## config.mk

```make
export PLATFORM = ihp-sg13g2
export DESIGN_NAME = arp_rx
export DESIGN_NICKNAME = d
export VERILOG_FILES = /design/src/rtl/arp_pkg.sv /design/src/rtl/arp_rx_match.sv /design/src/rtl/arp_rx.sv
export SDC_FILE = /design/constraint.sdc
export NUM_CORES = 1
export LEC_CHECK = 0
export ABC_AREA = 1
export BUFFER_PORTS_ARGS = -buffer_cell sg13g2_buf_2
export CAP_MARGIN = 30
export CELL_PAD_IN_SITES_DETAIL_PLACEMENT = 1
export CELL_PAD_IN_SITES_GLOBAL_PLACEMENT = 2
export CORE_ASPECT_RATIO = 0.75
export CORE_UTILIZATION = 35
export DETAILED_ROUTE_END_ITERATION = 10
export GPL_TIMING_DRIVEN = 0
export PLACE_DENSITY_LB_ADDON = 0.1
export SLEW_MARGIN = 15
export SYNTH_ARGS = -nofsm -noshare
export SYNTH_HDL_FRONTEND = slang
export SYNTH_SLANG_ARGS = --single-unit
```

## constraint.sdc

```tcl
create_clock -name clk -period 1.5 [get_ports clk]
set_clock_uncertainty 0.2 [all_clocks]
set_input_delay 0.15 -clock clk [delete_from_list [all_inputs] [get_ports clk]]
set_output_delay 0.15 -clock clk [all_outputs]
set_load 0.01 [all_outputs]
```

## src/rtl/arp_pkg.sv

```systemverilog
// Shared ARP receive definitions: octet offsets within the Ethernet frame,
// expected fixed-field values, arp_bus bit positions and the receiver state type.
package arp_pkg;

  localparam logic [5:0] OFF_ETYPE   = 6'd12;
  localparam logic [5:0] OFF_HTYPE   = 6'd14;
  localparam logic [5:0] OFF_PTYPE   = 6'd16;
  localparam logic [5:0] OFF_HLEN    = 6'd18;
  localparam logic [5:0] OFF_PLEN    = 6'd19;
  localparam logic [5:0] OFF_OPER    = 6'd20;
  localparam logic [5:0] OFF_SHA     = 6'd22;
  localparam logic [5:0] OFF_SPA     = 6'd28;
  localparam logic [5:0] OFF_WR_LAST = 6'd31;
  localparam logic [5:0] OFF_TPA     = 6'd38;
  localparam logic [5:0] OFF_LAST    = 6'd41;

  localparam logic [15:0] ETYPE_ARP  = 16'h0806;
  localparam logic [15:0] HTYPE_ETH  = 16'h0001;
  localparam logic [15:0] PTYPE_IPV4 = 16'h0800;
  localparam logic [7:0]  HLEN_ETH   = 8'd6;
  localparam logic [7:0]  PLEN_IPV4  = 8'd4;
  localparam logic [15:0] OPER_REQ   = 16'h0001;
  localparam logic [15:0] OPER_REP   = 16'h0002;

  localparam int BUS_WR  = 8;
  localparam int BUS_STB = 9;
  localparam int BUS_OK  = 10;

  typedef enum logic [1:0] {
    ST_IDLE,
    ST_RX,
    ST_DROP
  } state_e;

  function automatic logic [5:0] cnt_inc(input logic [5:0] c);
    return (c == 6'h3f) ? c : c + 6'd1;
  endfunction

endpackage

```

## src/rtl/arp_rx_match.sv

```systemverilog
// Per-octet field comparator for the ARP receiver. With ARP_RX_DEST_MAC_CHECK_EN
// defined it also classifies destination-MAC octets as broadcast / our-MAC.
module arp_rx_match
  import arp_pkg::*;
#(
  parameter logic [31:0] IP  = {8'd192, 8'd168, 8'd7, 8'd2}
`ifdef ARP_RX_DEST_MAC_CHECK_EN
  ,
  parameter logic [47:0] MAC = 48'h125555000130
`endif
) (
  input  logic [5:0] cnt_i,
  input  logic [7:0] data_i,
  output logic       checked_o,
  output logic       equal_o
`ifdef ARP_RX_DEST_MAC_CHECK_EN
  ,
  output logic       dst_o,
  output logic       dst_bc_o,
  output logic       dst_uc_o
`endif
);

  logic [7:0] exp_oct;

  always_comb begin
    checked_o = 1'b1;
    exp_oct   = 8'h00;
    case (cnt_i)
      OFF_ETYPE:          exp_oct = ETYPE_ARP[15:8];
      OFF_ETYPE + 6'd1:   exp_oct = ETYPE_ARP[7:0];
      OFF_HTYPE:          exp_oct = HTYPE_ETH[15:8];
      OFF_HTYPE + 6'd1:   exp_oct = HTYPE_ETH[7:0];
      OFF_PTYPE:          exp_oct = PTYPE_IPV4[15:8];
      OFF_PTYPE + 6'd1:   exp_oct = PTYPE_IPV4[7:0];
      OFF_HLEN:           exp_oct = HLEN_ETH;
      OFF_PLEN:           exp_oct = PLEN_IPV4;
      OFF_OPER:           exp_oct = OPER_REQ[15:8];
      OFF_OPER + 6'd1:    exp_oct = OPER_REQ[7:0];
      OFF_TPA:            exp_oct = IP[31:24];
      OFF_TPA + 6'd1:     exp_oct = IP[23:16];
      OFF_TPA + 6'd2:     exp_oct = IP[15:8];
      OFF_TPA + 6'd3:     exp_oct = IP[7:0];
      default:            checked_o = 1'b0;
    endcase
  end

  assign equal_o = (data_i == exp_oct);

`ifdef ARP_RX_DEST_MAC_CHECK_EN
  logic [7:0] mac_oct;

  always_comb begin
    dst_o   = 1'b1;
    mac_oct = 8'h00;
    case (cnt_i)
      6'd0:    mac_oct = MAC[47:40];
      6'd1:    mac_oct = MAC[39:32];
      6'd2:    mac_oct = MAC[31:24];
      6'd3:    mac_oct = MAC[23:16];
      6'd4:    mac_oct = MAC[15:8];
      6'd5:    mac_oct = MAC[7:0];
      default: dst_o   = 1'b0;
    endcase
  end

  assign dst_bc_o = (data_i == 8'hff);
  assign dst_uc_o = (data_i == mac_oct);
`endif

endmodule

```

## src/rtl/arp_rx.sv

```systemverilog
// ARP request receiver: parses the octet stream, forwards sender MAC/IP on arp_bus
// and frames each packet with start/end strobes. Optional ARP_RX_DEST_MAC_CHECK_EN.
module arp_rx
  import arp_pkg::*;
#(
  parameter logic [31:0] IP  = {8'd192, 8'd168, 8'd7, 8'd2},
  parameter logic [47:0] MAC = 48'h125555000130
) (
  input  logic        clk,
  input  logic        rst_n,
  input  logic [7:0]  rx_data,
  input  logic        rx_strobe,
  input  logic        rx_crc_ok,
  output logic [10:0] arp_bus
);

  state_e      state_q, state_d;
  logic [5:0]  cnt_q, cnt_d;
  logic        match_q, match_d;
  logic        complete_q, complete_d;
  logic        crc_q, crc_d;
  logic [10:0] bus_q, bus_d;
  logic        chk, eq, octet_ok, in_wr, dst_ok;

`ifdef ARP_RX_DEST_MAC_CHECK_EN
  logic dst, dst_bc, dst_uc;
  logic bc_q, bc_d, uc_q, uc_d;
`endif

  arp_rx_match #(
    .IP  (IP)
`ifdef ARP_RX_DEST_MAC_CHECK_EN
    ,
    .MAC (MAC)
`endif
  ) u_match (
    .cnt_i     (cnt_q),
    .data_i    (rx_data),
    .checked_o (chk),
    .equal_o   (eq)
`ifdef ARP_RX_DEST_MAC_CHECK_EN
    ,
    .dst_o     (dst),
    .dst_bc_o  (dst_bc),
    .dst_uc_o  (dst_uc)
`endif
  );

  assign octet_ok = !(chk && !eq);
  assign in_wr    = (cnt_q >= OFF_SHA) && (cnt_q <= OFF_WR_LAST);

`ifdef ARP_RX_DEST_MAC_CHECK_EN
  // Broadcast and unicast are tracked separately so a mixed address never passes.
  assign dst_ok = bc_q | uc_q;
`else
  assign dst_ok = 1'b1;
`endif

  always_comb begin
    state_d    = state_q;
    cnt_d      = cnt_q;
    match_d    = match_q;
    complete_d = complete_q;
    crc_d      = crc_q;
    bus_d      = 11'b0;
`ifdef ARP_RX_DEST_MAC_CHECK_EN
    bc_d       = bc_q;
    uc_d       = uc_q;
`endif
    case (state_q)
      ST_IDLE: begin
        cnt_d = 6'd0;
        if (rx_strobe) begin
          // cnt_q is 0 here, so the first octet is checked in this cycle.
          state_d          = ST_RX;
          cnt_d            = 6'd1;
          match_d          = octet_ok;
          complete_d       = 1'b0;
          crc_d            = rx_crc_ok;
          bus_d[BUS_STB]   = 1'b1;
`ifdef ARP_RX_DEST_MAC_CHECK_EN
          bc_d             = dst_bc;
          uc_d             = dst_uc;
`endif
        end
      end
      ST_RX: begin
        if (rx_strobe) begin
          cnt_d      = cnt_inc(cnt_q);
          match_d    = match_q & octet_ok;
          complete_d = complete_q | (cnt_q == OFF_LAST);
          crc_d      = rx_crc_ok;
          if (in_wr) begin
            bus_d[BUS_WR]  = 1'b1;
            bus_d[7:0]     = rx_data;
          end
`ifdef ARP_RX_DEST_MAC_CHECK_EN
          if (dst) begin
            bc_d = bc_q & dst_bc;
            uc_d = uc_q & dst_uc;
          end
`endif
        end else begin
          state_d         = ST_IDLE;
          cnt_d           = 6'd0;
          bus_d[BUS_STB]  = 1'b1;
          bus_d[BUS_OK]   = match_q & complete_q & crc_q & dst_ok;
        end
      end
      ST_DROP: begin
        cnt_d = 6'd0;
        if (!rx_strobe) state_d = ST_IDLE;
      end
      default: state_d = ST_IDLE;
    endcase
  end

  // Reset lands in DROP so a packet already in flight is ignored entirely.
  always_ff @(posedge clk or negedge rst_n) begin
    if (!rst_n) begin
      state_q    <= ST_DROP;
      cnt_q      <= 6'd0;
      match_q    <= 1'b0;
      complete_q <= 1'b0;
      crc_q      <= 1'b0;
      bus_q      <= 11'b0;
`ifdef ARP_RX_DEST_MAC_CHECK_EN
      bc_q       <= 1'b0;
      uc_q       <= 1'b0;
`endif
    end else begin
      state_q    <= state_d;
      cnt_q      <= cnt_d;
      match_q    <= match_d;
      complete_q <= complete_d;
      crc_q      <= crc_d;
      bus_q      <= bus_d;
`ifdef ARP_RX_DEST_MAC_CHECK_EN
      bc_q       <= bc_d;
      uc_q       <= uc_d;
`endif
    end
  end

  assign arp_bus = bus_q;

endmodule
```

==> flow_metrics.tcl, run 1 <==
set metrics [dict create \
    status "finished, final reports clean" \
    post-route-drc-count 0 \
    worst_ep_arrival_time_ps 1250 \
    slowest_stage "dfrbpq_1" \
    cp-end-kind "flop" \
    drt_iter0_markers 117 \
    firstDrtPassIters 4 \
    netlist_area_um2 2140 \
    start_kind "flop" \
    synthXorXnorAreaFrac 0.0204 \
    synthCells 145 \
    metal4_wirelength_um 36 \
    coreArea_um2 5770 \
    ctsLongestPathBuffers 2 \
    grt_pass1_wl_um 7300 \
    hpwl_um 3360 \
    syn2layout_area_growth_pct 23.0 \
    crit_path_frequent_cell "nand3_1" \
    grt_overflow_total 0 \
    io-pin-count 23 \
    tightest_slew_ps 252 \
    synth_compound_area_frac 0.0764 \
    antenna_found_initial 0 \
    vias 1061 \
    numCtsBuffers 5 \
    start_util 0.371 \
    cts_tree "built" \
    grt_max_degree 9 \
    synth.area.mux_share 0.00849 \
    die_w_um 125 \
    synth.yosys.seq_area_share 0.504 \
    finalNetCount 201 \
    drv_cap 0 \
    fin_crit_ps 1380 \
    critPathMaxFanout 6 \
    first_global_vias 1137 \
    ys_ff_latch 22 \
    preCtsSetupSlack_ps 127 \
    cp.required_ps 1370 \
    grt_usage 0.0513 \
    num_rows 17 \
    die_area_um2 12900 \
    via_per_inst 5.61 \
    syn_nets 157 \
    path_buf_inv 2 \
    placed_area_um2 2360 \
    path_cells "nand2_2 -> inv_1 -> nand3_1 -> buf_1 -> nand2_1 -> nor2_1 -> xnor2_1 -> nand3_1 -> a21oi_1" \
    hold_viol_final 0 \
    yosysWarnings 1 \
    p_per_area_nw_per_um2 430 \
    wl_metal2_um 2540 \
    finalNonFillerCells 189 \
    drv_fanout 0 \
    clkSinkCount 22 \
    io_buffers 22 \
    period_share 0.920 \
    h-tree-depth 2 \
    synthSimpleGateAreaFrac 0.325 \
    hold_path_class "reg -> reg" \
    timing.final.ws_setup_ps 120 \
    layout-drive-gt1-share 0.265 \
    clock.fmax_mhz 725 \
    route.final.wire_length_um 4560 \
    max_stage_delay_ps 280 \
    syn_avg_cell_area_um2 14.7 \
    fin_area_um2 2630 \
    clockRootBuffer "buf_4" \
    setup_viol 0 \
    synth_comb_area_leader "simple AND/OR/NAND/NOR gates" \
    die_h_um 103 \
    utilization 0.456 \
    critPathTopFamily "simple AND/OR/NAND/NOR gates" \
    wl_metal3_um 1980 \
    layout_commonest_cell "nand2_1" \
    critical_path_class "reg -> reg" \
    antenna_left 0 \
    insertion_delay_ps 190 \
    n_antenna_cell 0 \
    dpl.cell_count 170 \
    final_cell_mix "nand2_1, buf_2, nor2_1, inv_1, dfrbpq_1" \
    drv_slew 0 \
    gp_congestion 0.453 \
    clk_pin_slew_worst_paths_ps 50 \
    wire_per_inst_um 24.1 \
    p_leak_nw 192 \
    peakVddDrop_uv 4840 \
    max-slew-margin-rel 0.900 \
    synth.distinct_cells 22 \
    taps 0 \
]
-- timing repair --
action	in CTS	in global routing
hold endpoints to repair	12	0
gates resized for setup	0	5
hold buffers	10	0
endpoints found under the setup margin	0	3
setup buffers	0	2
-- power breakdown --
group | switching, mW | total [mW] | internal (mW)
combinational | 0.0352 | 0.0703 | 0.0350
sequential | 0.00679 | 0.798 | 0.792
clock | 0.135 | 0.262 | 0.127
-- synthesized netlist by cell type --
cell type | instances | share of area
dfrbpq_1 | 22 | 0.50
xnor2_1 | 3 | 0.020
o21ai_1 | 6 | 0.025
nor4_2 | 1 | 0.010
nor2_1 | 21 | 0.071
nor3_1 | 5 | 0.021
nand3b_1 | 1 | 0.0059
nand3_1 | 11 | 0.047
nand2_1 | 23 | 0.078
a221oi_1 | 1 | 0.0068
nand2_2 | 7 | 0.036
nor2b_2 | 1 | 0.0059
a21oi_1 | 8 | 0.034
nor2_2 | 3 | 0.015
inv_2 | 2 | 0.0068
mux2_1 | 1 | 0.0085
nor2b_1 | 4 | 0.017
a22oi_1 | 2 | 0.010
nor3_2 | 1 | 0.0076
nand4_1 | 2 | 0.010
inv_4 | 3 | 0.015
inv_1 | 17 | 0.043
-- state kept, by name (all words and copies together) (netlist names) --
name and cells:
arp_bus 11, cnt_q 6, state_q 2, complete_q 1, crc_q 1, match_q 1
-- per-layer routing --
| metal | vias to the layer above | share of wire | GRT usage |
|---|---|---|---|
| Metal5 | - | 0 | 0 |
| Metal2 | 481 | 0.56 | 0.128 |
| Metal1 | 574 | - | - |
| Metal3 | 6 | 0.44 | 0.0828 |
| Metal4 | 0 | 0.0079 | 0 |
-- per-stage QoR --
step                hold slack, ps  total power [mW]  TNS [ps]
floorplan                     8.59             0.831         0
global placement              76.1             0.858         0
detailed placement            67.5             0.861         0
CTS                           89.1              1.14         0
global route                   103              1.17     -15.4
finish                        92.8              1.13         0
-- cells by family after synthesis --
logic type | Yosys count
and+or+nand+nor | 80
DFF | 22
xor gates and xnor gates | 3
buffers and inverters | 22
AOI/OAI and AO/OA | 17
muxes | 1
-- path summary, 6_finish.rpt --
path | from | cells after the start | slack (ps) | end
setup / recovery | cnt_q[5] | 9 | 120 | match_q
hold / removal | match_q | 2 | 90 | arp_bus[10]
setup reg to reg | cnt_q[5] | 9 | 120 | match_q
hold reg to reg | match_q | 2 | 90 | arp_bus[10]
max in group asynchronous | rst_n | 3 | 610 | arp_bus[6]
min in group asynchronous | rst_n | 2 | 210 | match_q
-- worst register-to-register path, stage by stage, from the launching register on --
cell and delay (ps):
dfrbpq_1 280, nand2_2 90, inv_1 70, nand3_1 170, buf_1 120, nand2_1 40
nor2_1 40, xnor2_1 70, nand3_1 100, a21oi_1 70
-- area by class of cell --
type                       count  area (um^2)
timing repair buffer          37          399
multi-input combinational    101          920
sequential                    22         1090
inverter                      22          140
clock buffer                   5         72.6
fill                         414         3140
clock inverter                 2         10.9
(Power assumes the default switching activity.)
==> run 2: changes to the inputs <==
==> constraint.sdc (replaced) <==
create_clock -name clk -period 1.5 [get_ports clk]
set_clock_uncertainty 0.2 [all_clocks]
set_input_delay 0.375 -clock clk [delete_from_list [all_inputs] [get_ports clk]]
set_output_delay 0.375 -clock clk [all_outputs]
set_load 0.01 [all_outputs]
==> flow_metrics.tcl, run 2 (synthesized netlist as in run 1, its figures left out) <==
set metrics [dict create \
    tightest_slew_ps 251 \
    grt_overflow_total 0 \
    layout-drive-gt1-share 0.279 \
    period_share 0.924 \
    hold_viol_final 0 \
    totalPowerFinal_mw 1.12 \
    insertion_delay_ps 190 \
    wire_per_inst_um 24.0 \
    p_per_area_nw_per_um2 454 \
    layout_commonest_cell "nand2_1" \
    wl_metal3_um 1970 \
    die_w_um 125 \
    comb_power_share 0.048 \
    grt_usage 0.0497 \
    p_sw_frac 0.160 \
    dpl.cell_count 170 \
    die_h_um 103 \
    taps 0 \
    grt_max_degree 9 \
    wl_metal2_um 2310 \
    gr-usage-metal2 0.122 \
    io_buffers 22 \
    finalNonFillerCells 179 \
    fin_crit_ps 1390 \
    whs_path_depth 2 \
    numCtsBuffers 5 \
    coreArea_um2 5770 \
    finalNetCount 191 \
    status "finished, final reports clean" \
    start_kind "flop" \
    reg2reg_slack_ps 110 \
    worst_ep_arrival_time_ps 1260 \
    max-slew-margin-rel 0.900 \
    clockRootBuffer "buf_4" \
    drv_cap 0 \
    switchingPower_mw 0.179 \
    vias 994 \
    max_stage_delay_ps 280 \
    clock.fmax_mhz 722 \
    grt_util_metal3 0.0814 \
    clk_pin_slew_worst_paths_ps 50 \
    drt_iter0_markers 95 \
    hold_path_class "reg -> reg" \
    post-route-drc-count 0 \
    clkSinkCount 22 \
    placed_area_um2 2360 \
    firstDrtPassIters 2 \
    nFillCells 421 \
    busiest_layer "Metal2" \
    peakVddDrop_uv 2300 \
    crit_path_frequent_cell "nand3_1" \
    slowest_stage "dfrbpq_1" \
    die_area_um2 12900 \
    p_leak_nw 200 \
    critical_path_class "reg -> reg" \
    cp-end-kind "flop" \
    final_cell_mix "nand2_1, buf_2, nor2_1, inv_1, dfrbpq_1" \
    metal4_wirelength_um 25 \
    n_antenna_cell 0 \
    start_util 0.371 \
    first_global_vias 1095 \
    hpwl_um 3360 \
    syn2layout_area_growth_pct 15.4 \
    h-tree-depth 2 \
    hold_buffers 0 \
    cp.required_ps 1370 \
    use_metal4 0 \
    grt_pass1_wl_um 7050 \
    drv_fanout 0 \
    ctsLongestPathBuffers 2 \
    num_rows 17 \
    antenna_found_initial 0 \
    critPathMaxFanout 6 \
    rr_worst_depth 9 \
    pwr-share-seq 0.714 \
    clockPowerShare 0.238 \
    drv_slew 0 \
    largest_reg_flops 11 \
    setup_viol 0 \
    io-pin-count 23 \
    via_per_inst 5.55 \
    cts_tree "built" \
    route.final.wire_length_um 4300 \
    gp_congestion 0.453 \
    p_int_mw 0.940 \
    fin_area_um2 2470 \
    antenna_left 0 \
    path_cells "nand2_2 -> inv_1 -> nand3_1 -> buf_1 -> nand2_1 -> nor2_1 -> xnor2_1 -> nand3_1 -> a21oi_1" \
]
run 2: changes by cell type in the layout (fill, tap and decap cells not counted), sizes merged:
cell,delta
dlygate4sd3,-10
run 2: power groups by stage:
stage,sequential [mW],combinational (mW),clock [mW]
after floorplan,0.806,0.0245,0
after global placement,0.807,0.0512,0
after detailed placement,0.807,0.0544,0
after CTS,0.796,0.0549,0.274
after global routing,0.798,0.0611,0.295
final,0.798,0.0540,0.266
run 2: through the flow:
step                      worst slack [ps]  hold WS [ps]  TNS (ps)  utilization
after floorplan                        340          55.7         0            -
after global placement                 103          76.1         0        0.405
after detailed placement               108          67.5         0        0.409
after CTS                              101          89.1         0        0.423
after global routing                 -19.2           103     -19.2        0.427
final                                  114          89.7         0        0.427
run 2: final timing paths:
check / start / to
worst max register to register: cnt_q[5] / match_q
worst max-delay path: cnt_q[5] / match_q
max in group asynchronous: rst_n / arp_bus[6]
worst min-delay path: match_q / arp_bus[10]
min in group asynchronous: rst_n / match_q
worst min register to register: match_q / arp_bus[10]
run 2: per-layer routing:
metal,vias up,share of wire
Metal4,0,0.0058
Metal5,-,0
Metal3,7,0.46
Metal2,436,0.54
Metal1,551,-
run 2: area by class of cell:
cell class,instances,area [um^2],area share
inverters,22,140,0.0567
multi-input cells,101,920,0.373
clock inverters,2,10.9,0.00442
repair buffers,27,236,0.0957
flip-flops and latches,22,1090,0.441
clock buffers,5,72.6,0.0294
run 2: worst max-delay path, delay by kind of cell, from the launching register on:
family | cells | cell delay (ps)
buffers and inverters | 2 | 190
AND/OR/NAND/NOR | 5 | 450
flip-flops | 1 | 280
XOR/XNOR | 1 | 70
AO/OA/AOI/OAI | 1 | 70
run 2: timing repair:
| action | in CTS | in global routing |
|---|---|---|
| gates resized for setup | 0 | 5 |
| endpoints found under the hold margin | 0 | 0 |
| setup buffers | 0 | 2 |
| setup endpoints to repair | 0 | 2 |
==> run 3: changes to the inputs <==
--- a/config.mk
+++ b/config.mk
@@ -11,5 +11,4 @@
 export CELL_PAD_IN_SITES_DETAIL_PLACEMENT = 1
 export CELL_PAD_IN_SITES_GLOBAL_PLACEMENT = 2
-export CORE_ASPECT_RATIO = 0.75
 export CORE_UTILIZATION = 35
 export DETAILED_ROUTE_END_ITERATION = 10
==> constraint.sdc (replaced) <==
create_clock -name clk -period 1.5 [get_ports clk]
set_clock_uncertainty 0.2 [all_clocks]
set_input_delay 0.075 -clock clk [delete_from_list [all_inputs] [get_ports clk]]
set_output_delay 0.075 -clock clk [all_outputs]
set_load 0.01 [all_outputs]
==> flow_metrics.tcl, run 3 (synthesized netlist as in run 1, its figures left out) <==
set metrics [dict create \
    status "finished, final reports clean" \
    taps 0 \
    gr-usage-metal2 0.129 \
    critPathTopFamily "simple AND/OR/NAND/NOR gates" \
    slowest_stage "dfrbpq_1" \
    layout_commonest_cell "nand2_1" \
    hpwl_um 3390 \
    first_global_vias 1169 \
    critPathMaxFanout 6 \
    start_util 0.364 \
    period_share 0.882 \
    critical_path_class "reg -> reg" \
    grt_usage 0.0512 \
    drv_slew 0 \
    grt_pass1_wl_um 7090 \
    finalNetCount 200 \
    drt_iter0_markers 26 \
    max-slew-margin-rel 0.904 \
    syn2layout_area_growth_pct 22.7 \
    multi_input_area_um2 920 \
    n_antenna_cell 0 \
    gp_congestion 0.453 \
    setup_tns_ps 0 \
    totalPowerFinal_mw 1.12 \
    die_h_um 113 \
    max_stage_delay_ps 270 \
    p_leak_nw 199 \
    layout-drive-gt1-share 0.266 \
    via_per_inst 5.51 \
    clk_pin_slew_worst_paths_ps 40 \
    die_area_um2 12800 \
    start_kind "flop" \
    ctsLongestPathBuffers 2 \
    num_rows 20 \
    route.final.wire_length_um 4300 \
    h-tree-depth 2 \
    antenna_found_initial 0 \
    hold_viol_final 0 \
    setup_viol 0 \
    cp.required_ps 1360 \
    grt_util_metal3 0.0817 \
    firstDrtPassIters 4 \
    cts_tree "built" \
    io-pin-count 23 \
    io_buffers 22 \
    busiest_layer "Metal2" \
    final_cell_mix "nand2_1, buf_2, nor2_1, inv_1, dfrbpq_1" \
    drv_cap 0 \
    rsz0062_at_grt "no" \
    path_buf_inv 1 \
    rr_worst_depth 10 \
    antenna_left 0 \
    p_per_area_nw_per_um2 428 \
    wire_per_inst_um 22.9 \
    grt_overflow_total 0 \
    clkSinkCount 22 \
    insertion_delay_ps 190 \
    largest_reg_flops 11 \
    worst_ep_arrival_time_ps 1190 \
    grt_max_degree 9 \
    path_cells "nand2_2 -> inv_1 -> nand2_1 -> nand2_1 -> nand2_1 -> nand3_1 -> nand2_1 -> nor2_1 -> nand3_1 -> a21oi_1" \
    clock.fmax_mhz 756 \
    post-route-drc-count 0 \
    nFillCells 424 \
    vias 1035 \
    drv_fanout 0 \
    finalNonFillerCells 188 \
    clockRootBuffer "buf_4" \
    hold_path_class "in -> async" \
    regArea_um2 1090 \
    cts_setup_buffers 0 \
    use_metal4 0 \
    die_w_um 113 \
    path_depth 10 \
    fin_crit_ps 1320 \
    peakVddDrop_uv 1610 \
    cp-end-kind "flop" \
    tightest_slew_ps 241 \
    crit_path_frequent_cell "nand2_1" \
    dpl.cell_count 171 \
    coreArea_um2 5880 \
    numCtsBuffers 5 \
]
[run 3: metal layers]
metal   routed length [um]  up-vias
Metal1                   -      575
Metal2                2400      456
Metal3                1880        4
Metal4                  17        0
Metal5                   0        -
[run 3: area by class of cell]
| cell class | count | share of cell area |
|---|---|---|
| inverters | 22 | 0.0533 |
| flip-flops and latches | 22 | 0.415 |
| multi-input cells | 101 | 0.351 |
| repair buffers | 36 | 0.149 |
| clock inverters | 2 | 0.00415 |
| clock buffers | 5 | 0.0277 |
[run 3: repair_timing]
action	4_1_cts	5_1_grt
hold buffers	10	0
hold endpoints to repair	13	0
gates resized for setup	0	5
setup endpoints to repair	0	2
[run 3: final timing paths]
| check | from | slack (ps) | to |
|---|---|---|---|
| min in group clk | complete_q | 100 | arp_bus[10] |
| max reg2reg | cnt_q[2] | 180 | match_q |
| max | cnt_q[2] | 180 | match_q |
| max in group asynchronous | rst_n | 790 | arp_bus[6] |
| min | rst_n | 2 | cnt_q[1] |
| min reg2reg | complete_q | 100 | arp_bus[10] |
[run 3: stage by stage]
stage | cell area [um^2] | hold slack, ps | setup slack [ps] | util
2_1_floorplan | 2140 | -66.4 | 340 | -
3_3_place_gp | 2340 | 34.5 | 107 | 0.398
3_5_place_dp | 2370 | 40.2 | 94.1 | 0.402
4_1_cts | 2610 | 4.83 | 77.2 | 0.444
5_1_grt | 2620 | 4.88 | 9.53 | 0.446
6_report | 2620 | 1.87 | 177 | 0.446
[run 3: power by group]
| part | internal, mW | switching [mW] | total (mW) |
|---|---|---|---|
| Sequential | 0.792 | 0.00673 | 0.799 |
| Clock | 0.127 | 0.127 | 0.254 |
| Combinational | 0.0354 | 0.0341 | 0.0696 |
[run 3: worst register-to-register path: stages, from the launching register on]
cell and delay, ps:
dfrbpq_1 270, nand2_2 110, inv_1 60, nand2_1 50, nand2_1 50, nand2_1 80, nand3_1 50, nand2_1 60
nor2_1 80, nand3_1 110, a21oi_1 80
